File: src/rtl/counter_pkg.sv
// Shared definitions for the counter stage and its downstream wrap capture.
// Latency: n/a (types and constants only).
// Backpressure: n/a.
package counter_pkg;

  localparam int CNT_W_DEF  = 4;
  localparam int WRAP_W_DEF = 8;

  typedef enum logic [1:0] {
    S_IDLE  = 2'd0,
    S_ARMED = 2'd1,
    S_HOLD  = 2'd2
  } state_t;

endpackage

File: src/rtl/wrap_accum.sv
// Wrap accumulator: clears and latches the effective target on load, counts events, flags the completing event.
// Latency: done is combinational from inc and the registered accumulator; count updates on the next edge.
// Backpressure: none; the caller gates inc.
module wrap_accum #(
  parameter int WRAP_W = 8
) (
  input  logic              clk,
  input  logic              rst,
  input  logic              load,
  input  logic [WRAP_W-1:0] target,
  input  logic              inc,
  output logic [WRAP_W-1:0] acc_nxt,
  output logic              done
);

  logic [WRAP_W-1:0] wrap_acc;
  logic [WRAP_W-1:0] target_q;
  logic [WRAP_W:0]   nxt_w;

  // One extra bit so the terminal compare cannot alias on a full-scale target.
  assign nxt_w   = {1'b0, wrap_acc} + 1'b1;
  assign acc_nxt = nxt_w[WRAP_W-1:0];
  assign done    = inc && (nxt_w == {1'b0, target_q});

  // Load clears the count and latches the target (zero means one); inc counts until the terminal event.
  always_ff @(posedge clk or negedge rst) begin
    if (!rst) begin
      wrap_acc <= '0;
      target_q <= '0;
    end else if (load) begin
      wrap_acc <= '0;
      target_q <= (target == '0) ? {{(WRAP_W-1){1'b0}}, 1'b1} : target;
    end else if (inc && !done) begin
      wrap_acc <= acc_nxt;
    end
  end

endmodule

File: src/rtl/wrap_capture.sv
// Arms on request, counts upstream counter wraps to a target, then snapshots the wrap total and live count.
// Latency: snapshot valid one cycle after the completing overflow; idle one cycle after the handshake.
// Backpressure: snapshot held stable while snap_ready is low; overflows seen meanwhile set the sticky missed flag.
module wrap_capture
  import counter_pkg::*;
#(
  parameter int CNT_W  = CNT_W_DEF,
  parameter int WRAP_W = WRAP_W_DEF
) (
  input  logic              clk,
  input  logic              rst,
  input  logic [CNT_W-1:0]  cnt_in,
  input  logic              ovf_in,
  input  logic              arm,
  input  logic              abort,
  input  logic [WRAP_W-1:0] target,
  output logic              snap_valid,
  input  logic              snap_ready,
  output logic [WRAP_W-1:0] snap_wraps,
  output logic [CNT_W-1:0]  snap_count,
  output logic              busy,
  output logic              missed
);

  state_t            state;
  state_t            state_nxt;
  logic              acc_load;
  logic              acc_inc;
  logic              acc_done;
  logic              snap_load;
  logic [WRAP_W-1:0] acc_nxt;

  // Accumulator controls depend only on registered state and inputs, keeping the done path loop-free.
  assign acc_load = (state == S_IDLE) && arm;
  assign acc_inc  = (state == S_ARMED) && ovf_in;

  wrap_accum #(
    .WRAP_W (WRAP_W)
  ) u_accum (
    .clk     (clk),
    .rst     (rst),
    .load    (acc_load),
    .target  (target),
    .inc     (acc_inc),
    .acc_nxt (acc_nxt),
    .done    (acc_done)
  );

  // State register.
  always_ff @(posedge clk or negedge rst) begin
    if (!rst) begin
      state <= S_IDLE;
    end else begin
      state <= state_nxt;
    end
  end

  // Next-state decode; abort beats a completing overflow, arm/abort are ignored while holding.
  always_comb begin
    state_nxt = state;
    snap_load = 1'b0;
    case (state)
      S_IDLE: begin
        if (arm) begin
          state_nxt = S_ARMED;
        end
      end
      S_ARMED: begin
        if (abort) begin
          state_nxt = S_IDLE;
        end else if (acc_done) begin
          snap_load = 1'b1;
          state_nxt = S_HOLD;
        end
      end
      S_HOLD: begin
        if (snap_ready) begin
          state_nxt = S_IDLE;
        end
      end
      default: begin
        state_nxt = S_IDLE;
      end
    endcase
  end

  // Status outputs registered from the next state so they line up with the state register.
  always_ff @(posedge clk or negedge rst) begin
    if (!rst) begin
      snap_valid <= 1'b0;
      busy       <= 1'b0;
    end else begin
      snap_valid <= (state_nxt == S_HOLD);
      busy       <= (state_nxt != S_IDLE);
    end
  end

  // Snapshot captured on the completing event and kept after the handshake.
  always_ff @(posedge clk or negedge rst) begin
    if (!rst) begin
      snap_wraps <= '0;
      snap_count <= '0;
    end else if (snap_load) begin
      snap_wraps <= acc_nxt;
      snap_count <= cnt_in;
    end
  end

  // Missed flag: set by any overflow while holding, cleared only by an accepted arm.
  always_ff @(posedge clk or negedge rst) begin
    if (!rst) begin
      missed <= 1'b0;
    end else if (acc_load) begin
      missed <= 1'b0;
    end else if ((state == S_HOLD) && ovf_in) begin
      missed <= 1'b1;
    end
  end

endmodule
File: config.mk
export PLATFORM = asap7
export DESIGN_NAME = wrap_capture
export DESIGN_NICKNAME = d
export VERILOG_FILES = /design/src/rtl/counter_pkg.sv /design/src/rtl/wrap_accum.sv /design/src/rtl/wrap_capture.sv
export SDC_FILE = /design/constraint.sdc
export NUM_CORES = 1
export LEC_CHECK = 0
export BUFFER_PORTS_ARGS = -buffer_cell BUFx4_ASAP7_75t_R
export CAP_MARGIN = 30
export CORE_ASPECT_RATIO = 0.6
export CORE_MARGIN = 1
export CORE_UTILIZATION = 50
export CORNER = WC
export CTS_CLUSTER_SIZE = 10
export DETAILED_ROUTE_END_ITERATION = 16
export GPL_ROUTABILITY_DRIVEN = 0
export PLACE_DENSITY_LB_ADDON = 0.15
export SYNTH_ARGS = -nofsm -noshare
export SYNTH_HDL_FRONTEND = slang
export SYNTH_SLANG_ARGS = --single-unit
File: constraint.sdc
# times in ps, capacitances in fF
create_clock -name clk -period 1620 [get_ports clk]
set_input_delay 81 -clock clk [delete_from_list [all_inputs] [get_ports clk]]
set_output_delay 81 -clock clk [all_outputs]
set_load 0.5 [all_outputs]
==> summary.txt, run 1 <==
Run status
  – Outcome: finished, final reports clean

Power
  – Tot Pwr: 0.0478 mW
  – Leakage power: 345 nW
  – Max VDD drop: 0.550 mV
  – Pwr Density: 1480 nW/um^2

Setup path
  – Critical Path, Cell by Cell: OR5x1 -> OA211x2 -> OR5x1 -> OR5x1 -> OR3x1 -> AND2x2 -> AOI21x1
  – Crit path top cell by count: OR5x1
  – FF-to-FF Start: u_accum.wrap_acc[0]
  – CP Class: reg2reg
  – Crit path from: u_accum.wrap_acc[0]
  – Crit-path slowest cell: DFFASRHQNx1
  – Critical Path Sink Type: flip-flop
  – CP max FO: 18
  – Largest stage delay on the critical path: 154 ps
  – Arr. time, crit path: 805 ps
  – CP Data Required Time: 1666 ps
  – CP Launch Type: flip-flop

Timing
  – Fin crit share: 46.9%
  – Slew margin rel.: 31.8%
  – Pin slew with the least headroom to its limit: 218 ps
  – Final Hold Fails: 0
  – Post-Route Setup TNS: 0 ps
  – Final worst slack: 861 ps
  – Final slew viol count: 0
  – Final Skew: 6.61 ps
  – RSZ-0062 raised after global routing: false
  – Final setup fails: 0
  – Max Clk Rate: 1.32 GHz
  – Tmin final: 759 ps

Logic synthesis
  – Post-Syn Area per Cell: 0.146 um^2
  – Netlist cell types: 27
  – Total number of yosys warnings: 1
  – Largest area contributor in the netlist: DFFASRHQNx1
  – Register area share after synthesis: 44.5%
  – Synth area leaders: DFFASRHQNx1 (44%), XNOR2x2 (5.9%), INVx1 (4.2%)
  – Area share of the largest cell type after synthesis: 44.5%
  – Post-synthesis instance total: 187
  – Post-synthesis register bit count: 32
  – Post-Syn Area: 27.3 um^2

Clocking
  – Later-pin clock latency in the skew report: 74 ps
  – H-tree level count: 2
  – Clk sink count: 32
  – Clock root buffer: BUFx2
  – Inserted Clock Buffers: 5
  – Cts hold-fix bufs: 0
  – # Post-CTS Setup Buffers: 0
  – CTS resizes: 0
  – CTS tree: built
  – Max Root-Sink Buffers: 2
  – Clock slew at reported path FFs: 44 ps

Placed design
  – Final HPWL DP: 352 um
  – Setup Slack @ Placement: 871 ps
  – IO Port Bufs: 32
  – Placed cell areas: 31.6 um^2

Final layout
  – Multi-input combinational cell area: 12.5 um^2
  – Post-route cell area: 32.3 um^2
  – Fraction of layout cells with a size suffix above 1: 33.3%
  – N_diodes: 0
  – Fillers: 295
  – Sequential cell area: 12.1 um^2
  – Commonest non-fill, non-tap cells in the layout: DFFASRHQNx1 (32), TIEHIx1 (32), BUFx4 (32)
  – Synth-to-layout area growth: 18.3%
  – Nets@finish: 261

Route
  – Routed wl M3: 180 um
  – Drt drc: 0
  – Drt initial violations: 28
  – Routed len/inst: 1.55 um
  – WL M2: 199 um
  – Vias per cell: 6.16
  – DRT antenna net count: 0
  – Routed vias: 1743
  – M4 wire len: 45 um
  – Router iterations before antenna repair: 2
  – Routed wire length: 440 um

Hold path
  – Worst Hold Class: in2async

Die
  – Number of I/O pins: 33
  – DIE HEIGHT: 7.72 um
  – Core area: 51.3 um^2
  – Starting Density: 53.2%
  – Die ar.: 89.1 um^2
  – Die Wd: 11.5 um
  – Placement Rows: 20

Global routing
  – Total gr overflow: 0
  – First-pass GRT wire length: 747 um
  – Vias in the first global route: 1598
  – Largest net degree at the start of global routing: 33
  – Tot GR Track Use: 6.64%

Run
  – Max-Cap Viols: 0
==> worst paths after layout <==
path,depth (start not counted),slack [ps],endpoint
hold reg to reg,1,89,u_accum.target_q[0]
min in group clk,2,43,u_accum.target_q[2]
setup / recovery,7,861,snap_wraps[6]
setup reg to reg,7,861,snap_wraps[6]
hold / removal,1,18,missed
max in group asynchronous,1,1564,u_accum.wrap_acc[5]
==> per-layer routing <==
layer  share of wire [%]  vias to the layer above  track usage, %
M7                     0                        -               0
M6                     0                        0               0
M5                   3.4                        0            2.05
M4                    10                       21            3.52
M3                    41                       98            11.0
M2                    45                      943            16.5
M1                     -                      681               -
==> flip-flops by register name, indices dropped and copies added, names as in the netlist <==
| register | flops |
|---|---|
| u_accum.target_q | 8 |
| missed | 1 |
| snap_count | 4 |
| busy | 1 |
| snap_wraps | 8 |
| snap_valid | 1 |
| u_accum.wrap_acc | 8 |
| state | 1 |
==> cells by family (layout without fill, tap and decap cells) <==
family,Yosys count,count (layout),share of synthesized area [%]
XOR/XNOR,14,14,8.23
AND/OR/NAND/NOR,56,56,19.5
buffers and inverters,40,65,9.67
other,1,32,0.160
AO/OA/AOI/OAI,44,44,18.0
flip-flops,32,32,44.5
==> power breakdown <==
part,internal [mW],switching [mW],leakage [nW]
clock,0.00570,0.00572,11.3
sequential,0.0178,0.00314,78.5
combinational,0.00879,0.00624,256
==> stage by stage <==
stage / utilization (%) / hold WS, ps / std cells
2_1_floorplan: - / 52.8 / 218
6_report: 62.9 / 17.9 / 283
5_1_grt: 62.9 / 15.3 / 283
3_5_place_dp: 61.5 / 91.0 / 276
3_3_place_gp: 61.5 / 92.3 / 276
4_1_cts: 62.9 / 19.3 / 283
==> cells in the mapped netlist <==
library cell and count:
OA211x2 3, NOR2x2 1, INVx1 26, AND2x2 11
NAND3x1 1, OR5x1 3, OR2x2 4, OR4x1 3
BUFx2 5, XOR2x2 4, NOR3x1 2, AOI21x1 6
NOR2x1 8, DFFASRHQNx1 32, BUFx3 3, AND3x1 5
AO21x1 10, TIEHIx1 1, XNOR2x2 10, BUFx6f 6
AOI211x1 1, OAI21x1 9, OA21x2 9, OR3x1 5
OAI22x1 5, AO32x1 1, NAND2x1 13
==> layout make-up <==
class,instances,share of cell area (%)
repair buffers,32,10.1
well taps,40,3.61
multi-input cells,114,38.6
tie cells,32,4.34
inverters,26,3.52
clock buffers,7,2.21
flip-flops and latches,32,37.6
==> critical path, delay by kind of cell, from the launching register on <==
family,cells,cell delay (ps)
simple gates,5,477
flops,1,154
compound gates,2,94
Note: power is estimated with default switching activity, not from simulation.
==> inputs of run 2 (changes only) <==
==> constraint.sdc (replaced) <==
# times in ps, capacitances in fF
create_clock -name clk -period 790 [get_ports clk]
set_input_delay 39.5 -clock clk [delete_from_list [all_inputs] [get_ports clk]]
set_output_delay 39.5 -clock clk [all_outputs]
set_load 0.5 [all_outputs]
==> run 2 against run 1 <==
Against the previous run:
- clock-buffer cell count grew 1
- worst setup slack worse by 770 ps
- first-iteration DRC count decreased by 11%
- sequential cell count unchanged
- sequential power grew 95%
- clock skew is 0.58 ps higher
- combinational power grew 130%
- largest cell class unchanged
- highest routed layer unchanged
==> summary.txt, run 2 (synthesis results as in run 1) <==
Run status
  – Outcome: finished, final reports clean (unchanged)

Power
  – Tot Pwr: 0.0984 mW (was 0.0478 mW)
  – Part of the power in registers: 41.5% (was 44.1%)
  – Max VDD drop: 1.15 mV (was 0.550 mV)
  – Internal power: 0.0661 mW (was 0.0323 mW)
  – Clock share of power: 22.5% (was 23.9%)
  – Switch share: 32.5% (was 31.6%)
  – Pwr Density: 2940 nW/um^2 (was 1480 nW/um^2)
  – Net Switching: 0.0319 mW (was 0.0151 mW)
  – Combinational group share of total power: 36.0% (was 32.0%)
  – Leakage power: 363 nW (was 345 nW)

Route
  – Routed len/inst: 1.57 um (was 1.55 um)
  – Routed wl M3: 206 um (was 180 um)
  – WL M2: 197 um (was 199 um)
  – Drt initial violations: 25 (was 28)
  – Vias per cell: 6.01 (was 6.16)
  – Drt drc: 0 (unchanged)
  – DRT antenna net count: 0 (unchanged)
  – Router iterations before antenna repair: 2 (unchanged)
  – M4 wire len: 54 um (was 45 um)
  – Routed wire length: 474 um (was 440 um)
  – Routed vias: 1808 (was 1743)

Final layout
  – N_diodes: 0 (unchanged)
  – Synth-to-layout area growth: 22.8% (was 18.3%)
  – Post-Layout Cell Count: 301 (was 283)
  – Commonest non-fill, non-tap cells in the layout: DFFASRHQNx1 (32), TIEHIx1 (32), BUFx4 (32) (unchanged)
  – Biggest regs: snap_wraps (8), u_accum.target_q (8), u_accum.wrap_acc (8) (unchanged)
  – Nets@finish: 278 (was 261)
  – Post-route cell area: 33.5 um^2 (was 32.3 um^2)
  – Fraction of layout cells with a size suffix above 1: 37.9% (was 33.3%)

Clocking
  – Max Root-Sink Buffers: 2 (unchanged)
  – H-tree level count: 2 (unchanged)
  – Inserted Clock Buffers: 5 (unchanged)
  – # Post-CTS Setup Buffers: 0 (unchanged)
  – Clock slew at reported path FFs: 41 ps (was 44 ps)
  – Later-pin clock latency in the skew report: 75 ps (was 74 ps)
  – CTS tree: built (unchanged)
  – Clk sink count: 32 (unchanged)
  – Clock root buffer: BUFx2 (unchanged)

Placed design
  – Placed cell count: 282 (was 276)
  – Setup Slack @ Placement: 100 ps (was 871 ps)
  – Final HPWL DP: 363 um (was 352 um)
  – Placed cell areas: 32.0 um^2 (was 31.6 um^2)
  – IO Port Bufs: 32 (unchanged)

Setup path
  – Critical Path Sink Type: flip-flop (unchanged)
  – CP Data Required Time: 836 ps (was 1666 ps)
  – Largest stage delay on the critical path: 129 ps (was 154 ps)
  – Worst reg2reg setup slack: 95 ps (was 861 ps)
  – WP buf/inv: 0 (unchanged)
  – Worst reg2reg path depth: 7 (unchanged)
  – Arr. time, crit path: 741 ps (was 805 ps)
  – FF-to-FF Start: u_accum.wrap_acc[3] (was u_accum.wrap_acc[0])
  – CP max FO: 18 (unchanged)
  – CP Launch Type: flip-flop (unchanged)
  – WP depth: 7 (unchanged)
  – Setup crit end: snap_wraps[1] (was snap_wraps[6])
  – Worst r2r dst: snap_wraps[1] (was snap_wraps[6])
  – Crit path from: u_accum.wrap_acc[3] (was u_accum.wrap_acc[0])
  – CP Class: reg2reg (unchanged)
  – Critical Path, Cell by Cell: OR5x1 -> OA211x2 -> OR5x1 -> OR5x1 -> OR3x1 -> AND2x2 -> AOI21x1 (unchanged)
  – CP top delay family: simple AND/OR/NAND/NOR gates (unchanged)
  – Crit path top cell by count: OR5x1 (unchanged)
  – Crit-path slowest cell: DFFASRHQNx1 (unchanged)

Global routing
  – First-pass GRT wire length: 776 um (was 747 um)
  – Largest net degree at the start of global routing: 29 (was 33)
  – Vias in the first global route: 1684 (was 1598)
  – Total gr overflow: 0 (unchanged)
  – Tot GR Track Use: 6.94% (was 6.64%)

Die
  – Core area: 51.3 um^2 (unchanged)
  – Die Wd: 11.5 um (unchanged)
  – Placement Rows: 20 (unchanged)
  – Die ar.: 89.1 um^2 (unchanged)
  – Number of I/O pins: 33 (unchanged)
  – DIE HEIGHT: 7.72 um (unchanged)
  – Starting Density: 53.2% (unchanged)

Timing
  – Fin crit share: 88.0% (was 46.9%)
  – Max Clk Rate: 1.44 GHz (was 1.32 GHz)
  – Slew margin rel.: 34.3% (was 31.8%)
  – Final setup fails: 0 (unchanged)
  – Final Skew: 7.19 ps (was 6.61 ps)
  – Final Hold Fails: 0 (unchanged)
  – Pin slew with the least headroom to its limit: 210 ps (was 218 ps)
  – Post-Route Setup TNS: 0 ps (unchanged)
  – Final worst slack: 94.7 ps (was 861 ps)
  – Tmin final: 695 ps (was 759 ps)
  – Final slew viol count: 0 (unchanged)
  – RSZ-0062 raised after global routing: false (unchanged)

Hold path
  – Worst Hold Class: in2reg (was in2async)

Run
  – Max-Cap Viols: 0 (unchanged)
## run 2: cell count changes in the layout (fill, tap and decap cells not counted), sizes merged
cell,before,now
BUF,39,57
## run 2: area by class of cell
cell class                      instances  area [um^2]
Fill cell                             290         17.8
Multi-Input combinational cell        114         12.5
Sequential cell                        32         12.1
Timing Repair Buffer                   49         4.51
Tie cell                               32         1.40
Tap cell                               40         1.17
Inverter                               26         1.14
Clock buffer                            8        0.685
## run 2: how the worst min path moves through the flow
stage	start	end	cells after the start
floorplan	rst	busy	0
global placement	rst	missed	1
detailed placement	rst	missed	1
CTS	target[2]	u_accum.target_q[2]	2
global route	target[4]	u_accum.target_q[4]	2
finish	target[4]	u_accum.target_q[4]	2
## run 2: per-layer routing
layer	track usage, %	part of all wire [%]	vias up
M5	2.44	3.2	0
M4	3.07	11	22
M6	0	0	0
M1	-	-	716
M3	11.7	43	119
M2	17.2	42	951
M7	0	0	-
## run 2: repair_timing
action	CTS	global route
resized for setup	0	0
endpoints found under the hold margin	32	8
hold buffers	3	8
endpoints found under the setup margin	0	0
## run 2: metrics by stage
step	utilization (%)	hold WS, ps
after floorplan	-	11.3
after global routing	65.3	0.460
after global placement	62.4	69.2
after detailed placement	62.4	69.8
after CTS	64.1	0.128
final	65.3	7.13
## run 2: power by group through the flow
| stage | Combinational (mW) | Clock, mW | Sequential, mW |
|---|---|---|---|
| global placement | 0.0344 | 0 | 0.0419 |
| global route | 0.0372 | 0.0234 | 0.0412 |
| finish | 0.0354 | 0.0221 | 0.0409 |
| CTS | 0.0350 | 0.0223 | 0.0409 |
| floorplan | 0.0291 | 0 | 0.0409 |
| detailed placement | 0.0346 | 0 | 0.0418 |
==> inputs of run 3 (changes only) <==
==> constraint.sdc (replaced) <==
# times in ps, capacitances in fF
create_clock -name clk -period 640 [get_ports clk]
set_input_delay 32 -clock clk [delete_from_list [all_inputs] [get_ports clk]]
set_output_delay 32 -clock clk [all_outputs]
set_load 0.5 [all_outputs]
==> run 3 against run 2 <==
Against the previous run:
- total power increased by 26%
- critical endpoint is now snap_wraps[7]
- sequential power increased by 23%
- core utilization increased by 0.85 points
- first-iteration DRC count increased by 48%
- via count increased by 2.4%
- sequential cell count unchanged
==> summary.txt, run 3 (synthesis results as in run 1) <==
Run status
  – Outcome: finished, final reports clean (unchanged)

Setup path
  – FF-to-FF Start: u_accum.wrap_acc[3] (unchanged)
  – Worst reg2reg setup slack: 35 ps (was 95 ps)
  – CP Data Required Time: 689 ps (was 836 ps)
  – Largest stage delay on the critical path: 107 ps (was 129 ps)
  – Critical Path Sink Type: flip-flop (unchanged)
  – CP Class: reg2reg (unchanged)
  – CP Launch Type: flip-flop (unchanged)
  – Worst r2r dst: snap_wraps[7] (was snap_wraps[1])
  – Arr. time, crit path: 653 ps (was 741 ps)
  – Crit path top cell by count: OR5x1 (unchanged)
  – Worst reg2reg path depth: 9 (was 7)
  – Critical Path, Cell by Cell: BUFx2 -> OR4x1 -> OA21x2 -> OR5x1 -> OR5x1 -> OR3x1 -> BUFx3 -> AND2x2 -> AOI21x1 (was OR5x1 -> OA211x2 -> OR5x1 -> OR5x1 -> OR3x1 -> AND2x2 -> AOI21x1)
  – Crit-path slowest cell: DFFASRHQNx1 (unchanged)
  – CP max FO: 18 (unchanged)

Timing
  – Pin slew with the least headroom to its limit: 211 ps (was 210 ps)
  – Max Clk Rate: 1.65 GHz (was 1.44 GHz)
  – RSZ-0062 raised after global routing: false (unchanged)
  – Final Hold Fails: 0 (unchanged)
  – Final worst slack: 35.4 ps (was 94.7 ps)
  – Final slew viol count: 0 (unchanged)
  – Tmin final: 605 ps (was 695 ps)
  – Fin crit share: 94.5% (was 88.0%)
  – Post-Route Setup TNS: 0 ps (unchanged)
  – Slew margin rel.: 34.0% (was 34.3%)
  – Hold WS: 16.2 ps (was 7.13 ps)
  – Final Skew: 8.35 ps (was 7.19 ps)
  – Final setup fails: 0 (unchanged)

Die
  – Core area: 51.3 um^2 (unchanged)
  – Number of I/O pins: 33 (unchanged)
  – Die ar.: 89.1 um^2 (unchanged)
  – Placement Rows: 20 (unchanged)
  – Starting Density: 53.2% (unchanged)
  – Die Wd: 11.5 um (unchanged)
  – DIE HEIGHT: 7.72 um (unchanged)

Power
  – Combinational group share of total power: 35.6% (was 36.0%)
  – Part of the power in registers: 40.7% (was 41.5%)
  – Max VDD drop: 1.52 mV (was 1.15 mV)
  – Clock share of power: 23.7% (was 22.5%)
  – Switch share: 33.6% (was 32.5%)
  – Pwr Density: 3650 nW/um^2 (was 2940 nW/um^2)
  – Net Switching: 0.0415 mW (was 0.0319 mW)
  – Tot Pwr: 0.124 mW (was 0.0984 mW)
  – Leakage power: 372 nW (was 363 nW)
  – Internal power: 0.0818 mW (was 0.0661 mW)

Clocking
  – H-tree level count: 2 (unchanged)
  – Clk sink count: 32 (unchanged)
  – # Post-CTS Setup Buffers: 0 (unchanged)
  – Inserted Clock Buffers: 5 (unchanged)
  – Later-pin clock latency in the skew report: 78 ps (was 75 ps)
  – CTS tree: built (unchanged)
  – Clock slew at reported path FFs: 54 ps (was 41 ps)
  – Max Root-Sink Buffers: 2 (unchanged)
  – Clock root buffer: BUFx2 (unchanged)

Route
  – WL M2: 202 um (was 197 um)
  – Drt drc: 0 (unchanged)
  – Router iterations before antenna repair: 3 (was 2)
  – Routed vias: 1852 (was 1808)
  – M4 wire len: 42 um (was 54 um)
  – Vias per cell: 6.05 (was 6.01)
  – DRT antenna net count: 0 (unchanged)
  – Drt initial violations: 37 (was 25)
  – Routed wire length: 485 um (was 474 um)
  – Routed len/inst: 1.58 um (was 1.57 um)
  – Routed wl M3: 221 um (was 206 um)

Final layout
  – Biggest regs: snap_wraps (8), u_accum.target_q (8), u_accum.wrap_acc (8) (unchanged)
  – Fin util: 66.1% (was 65.3%)
  – Post-Layout Cell Count: 306 (was 301)
  – Synth-to-layout area growth: 24.4% (was 22.8%)
  – Sequential cell area: 12.1 um^2 (unchanged)
  – Post-route cell area: 33.9 um^2 (was 33.5 um^2)
  – Fillers: 292 (was 290)
  – Multi-input combinational cell area: 12.5 um^2 (unchanged)
  – Nets@finish: 283 (was 278)
  – N_diodes: 0 (unchanged)
  – Fraction of layout cells with a size suffix above 1: 39.1% (was 37.9%)
  – Commonest non-fill, non-tap cells in the layout: DFFASRHQNx1 (32), TIEHIx1 (32), BUFx4 (32) (unchanged)

Run
  – Max-Cap Viols: 0 (unchanged)

Placed design
  – Placed cell count: 286 (was 282)
  – IO Port Bufs: 32 (unchanged)
  – Final HPWL DP: 373 um (was 363 um)
  – Setup Slack @ Placement: 45.8 ps (was 100 ps)
  – Placed cell areas: 32.3 um^2 (was 32.0 um^2)

Hold path
  – Worst Hold Class: in2reg (unchanged)
  – Hold Path Sink: u_accum.target_q[5] (was u_accum.target_q[4])
  – Hold path cells: 3 (was 2)
  – Worst Min Path Start: target[5] (was target[4])

Global routing
  – Total gr overflow: 0 (unchanged)
  – Tot GR Track Use: 7.30% (was 6.94%)
  – GRT busiest layer: M2 (unchanged)
  – Vias in the first global route: 1833 (was 1684)
  – First-pass GRT wire length: 823 um (was 776 um)
  – Global-route track usage on M3: 13.9% (was 11.7%)
  – Largest net degree at the start of global routing: 33 (was 29)
  – M4 Resource Use GR: 3.12% (was 3.07%)
  – M2 Use GR: 16.6% (was 17.2%)
run 3: cell types whose count changed in the layout (fill, tap and decap cells not counted):
cell	previous run	this run
BUFx10	0	1
BUFx2	24	25
BUFx3	0	2
BUFx8	1	0
INVx3	0	1
INVx4	0	1
run 3: power by group through the flow:
stage / Combinational [mW] / Sequential, mW / Clock (mW)
after floorplan: 0.0359 / 0.0504 / 0
after global placement: 0.0427 / 0.0515 / 0
after detailed placement: 0.0432 / 0.0515 / 0
after CTS: 0.0442 / 0.0504 / 0.0298
after global routing: 0.0466 / 0.0508 / 0.0313
final: 0.0441 / 0.0503 / 0.0294
run 3: layout make-up:
type	count	share of cell area, %
multi-input combinational	114	36.7
sequential	32	35.8
timing repair buffer	54	14.4
tie	32	4.13
tap	40	3.44
inverter	26	3.35
clock buffer	6	1.68
clock inverter	2	0.473
run 3: worst max-delay path, delay by kind of cell (launching register included):
family / cells / cell delay [ps]
buffers and inverters: 2 / 101
AO/OA/AOI/OAI: 2 / 57
AND/OR/NAND/NOR: 5 / 306
flip-flops: 1 / 107
run 3: per-layer routing:
layer | part of all wire (%) | vias to the layer above
M1 | - | 726
M2 | 42 | 1005
M3 | 46 | 99
M4 | 8.7 | 22
M5 | 3.7 | 0
M6 | 0 | 0
M7 | 0 | -
run 3: timing repair:
action	CTS	global route
hold buffers	12	0
gates resized for setup	0	0
endpoints found under the hold margin	42	0
run 3: worst max path at each step:
stage / from / endpoint / slack [ps] / depth (start not counted)
floorplan: u_accum.wrap_acc[0] / u_accum.wrap_acc[4] / 8 / 11
global placement: u_accum.wrap_acc[3] / snap_wraps[5] / 52 / 9
detailed placement: u_accum.wrap_acc[3] / snap_wraps[7] / 46 / 9
CTS: u_accum.wrap_acc[3] / snap_wraps[7] / 37 / 9
global route: u_accum.wrap_acc[3] / snap_wraps[7] / 21 / 9
finish: u_accum.wrap_acc[3] / snap_wraps[7] / 35 / 9
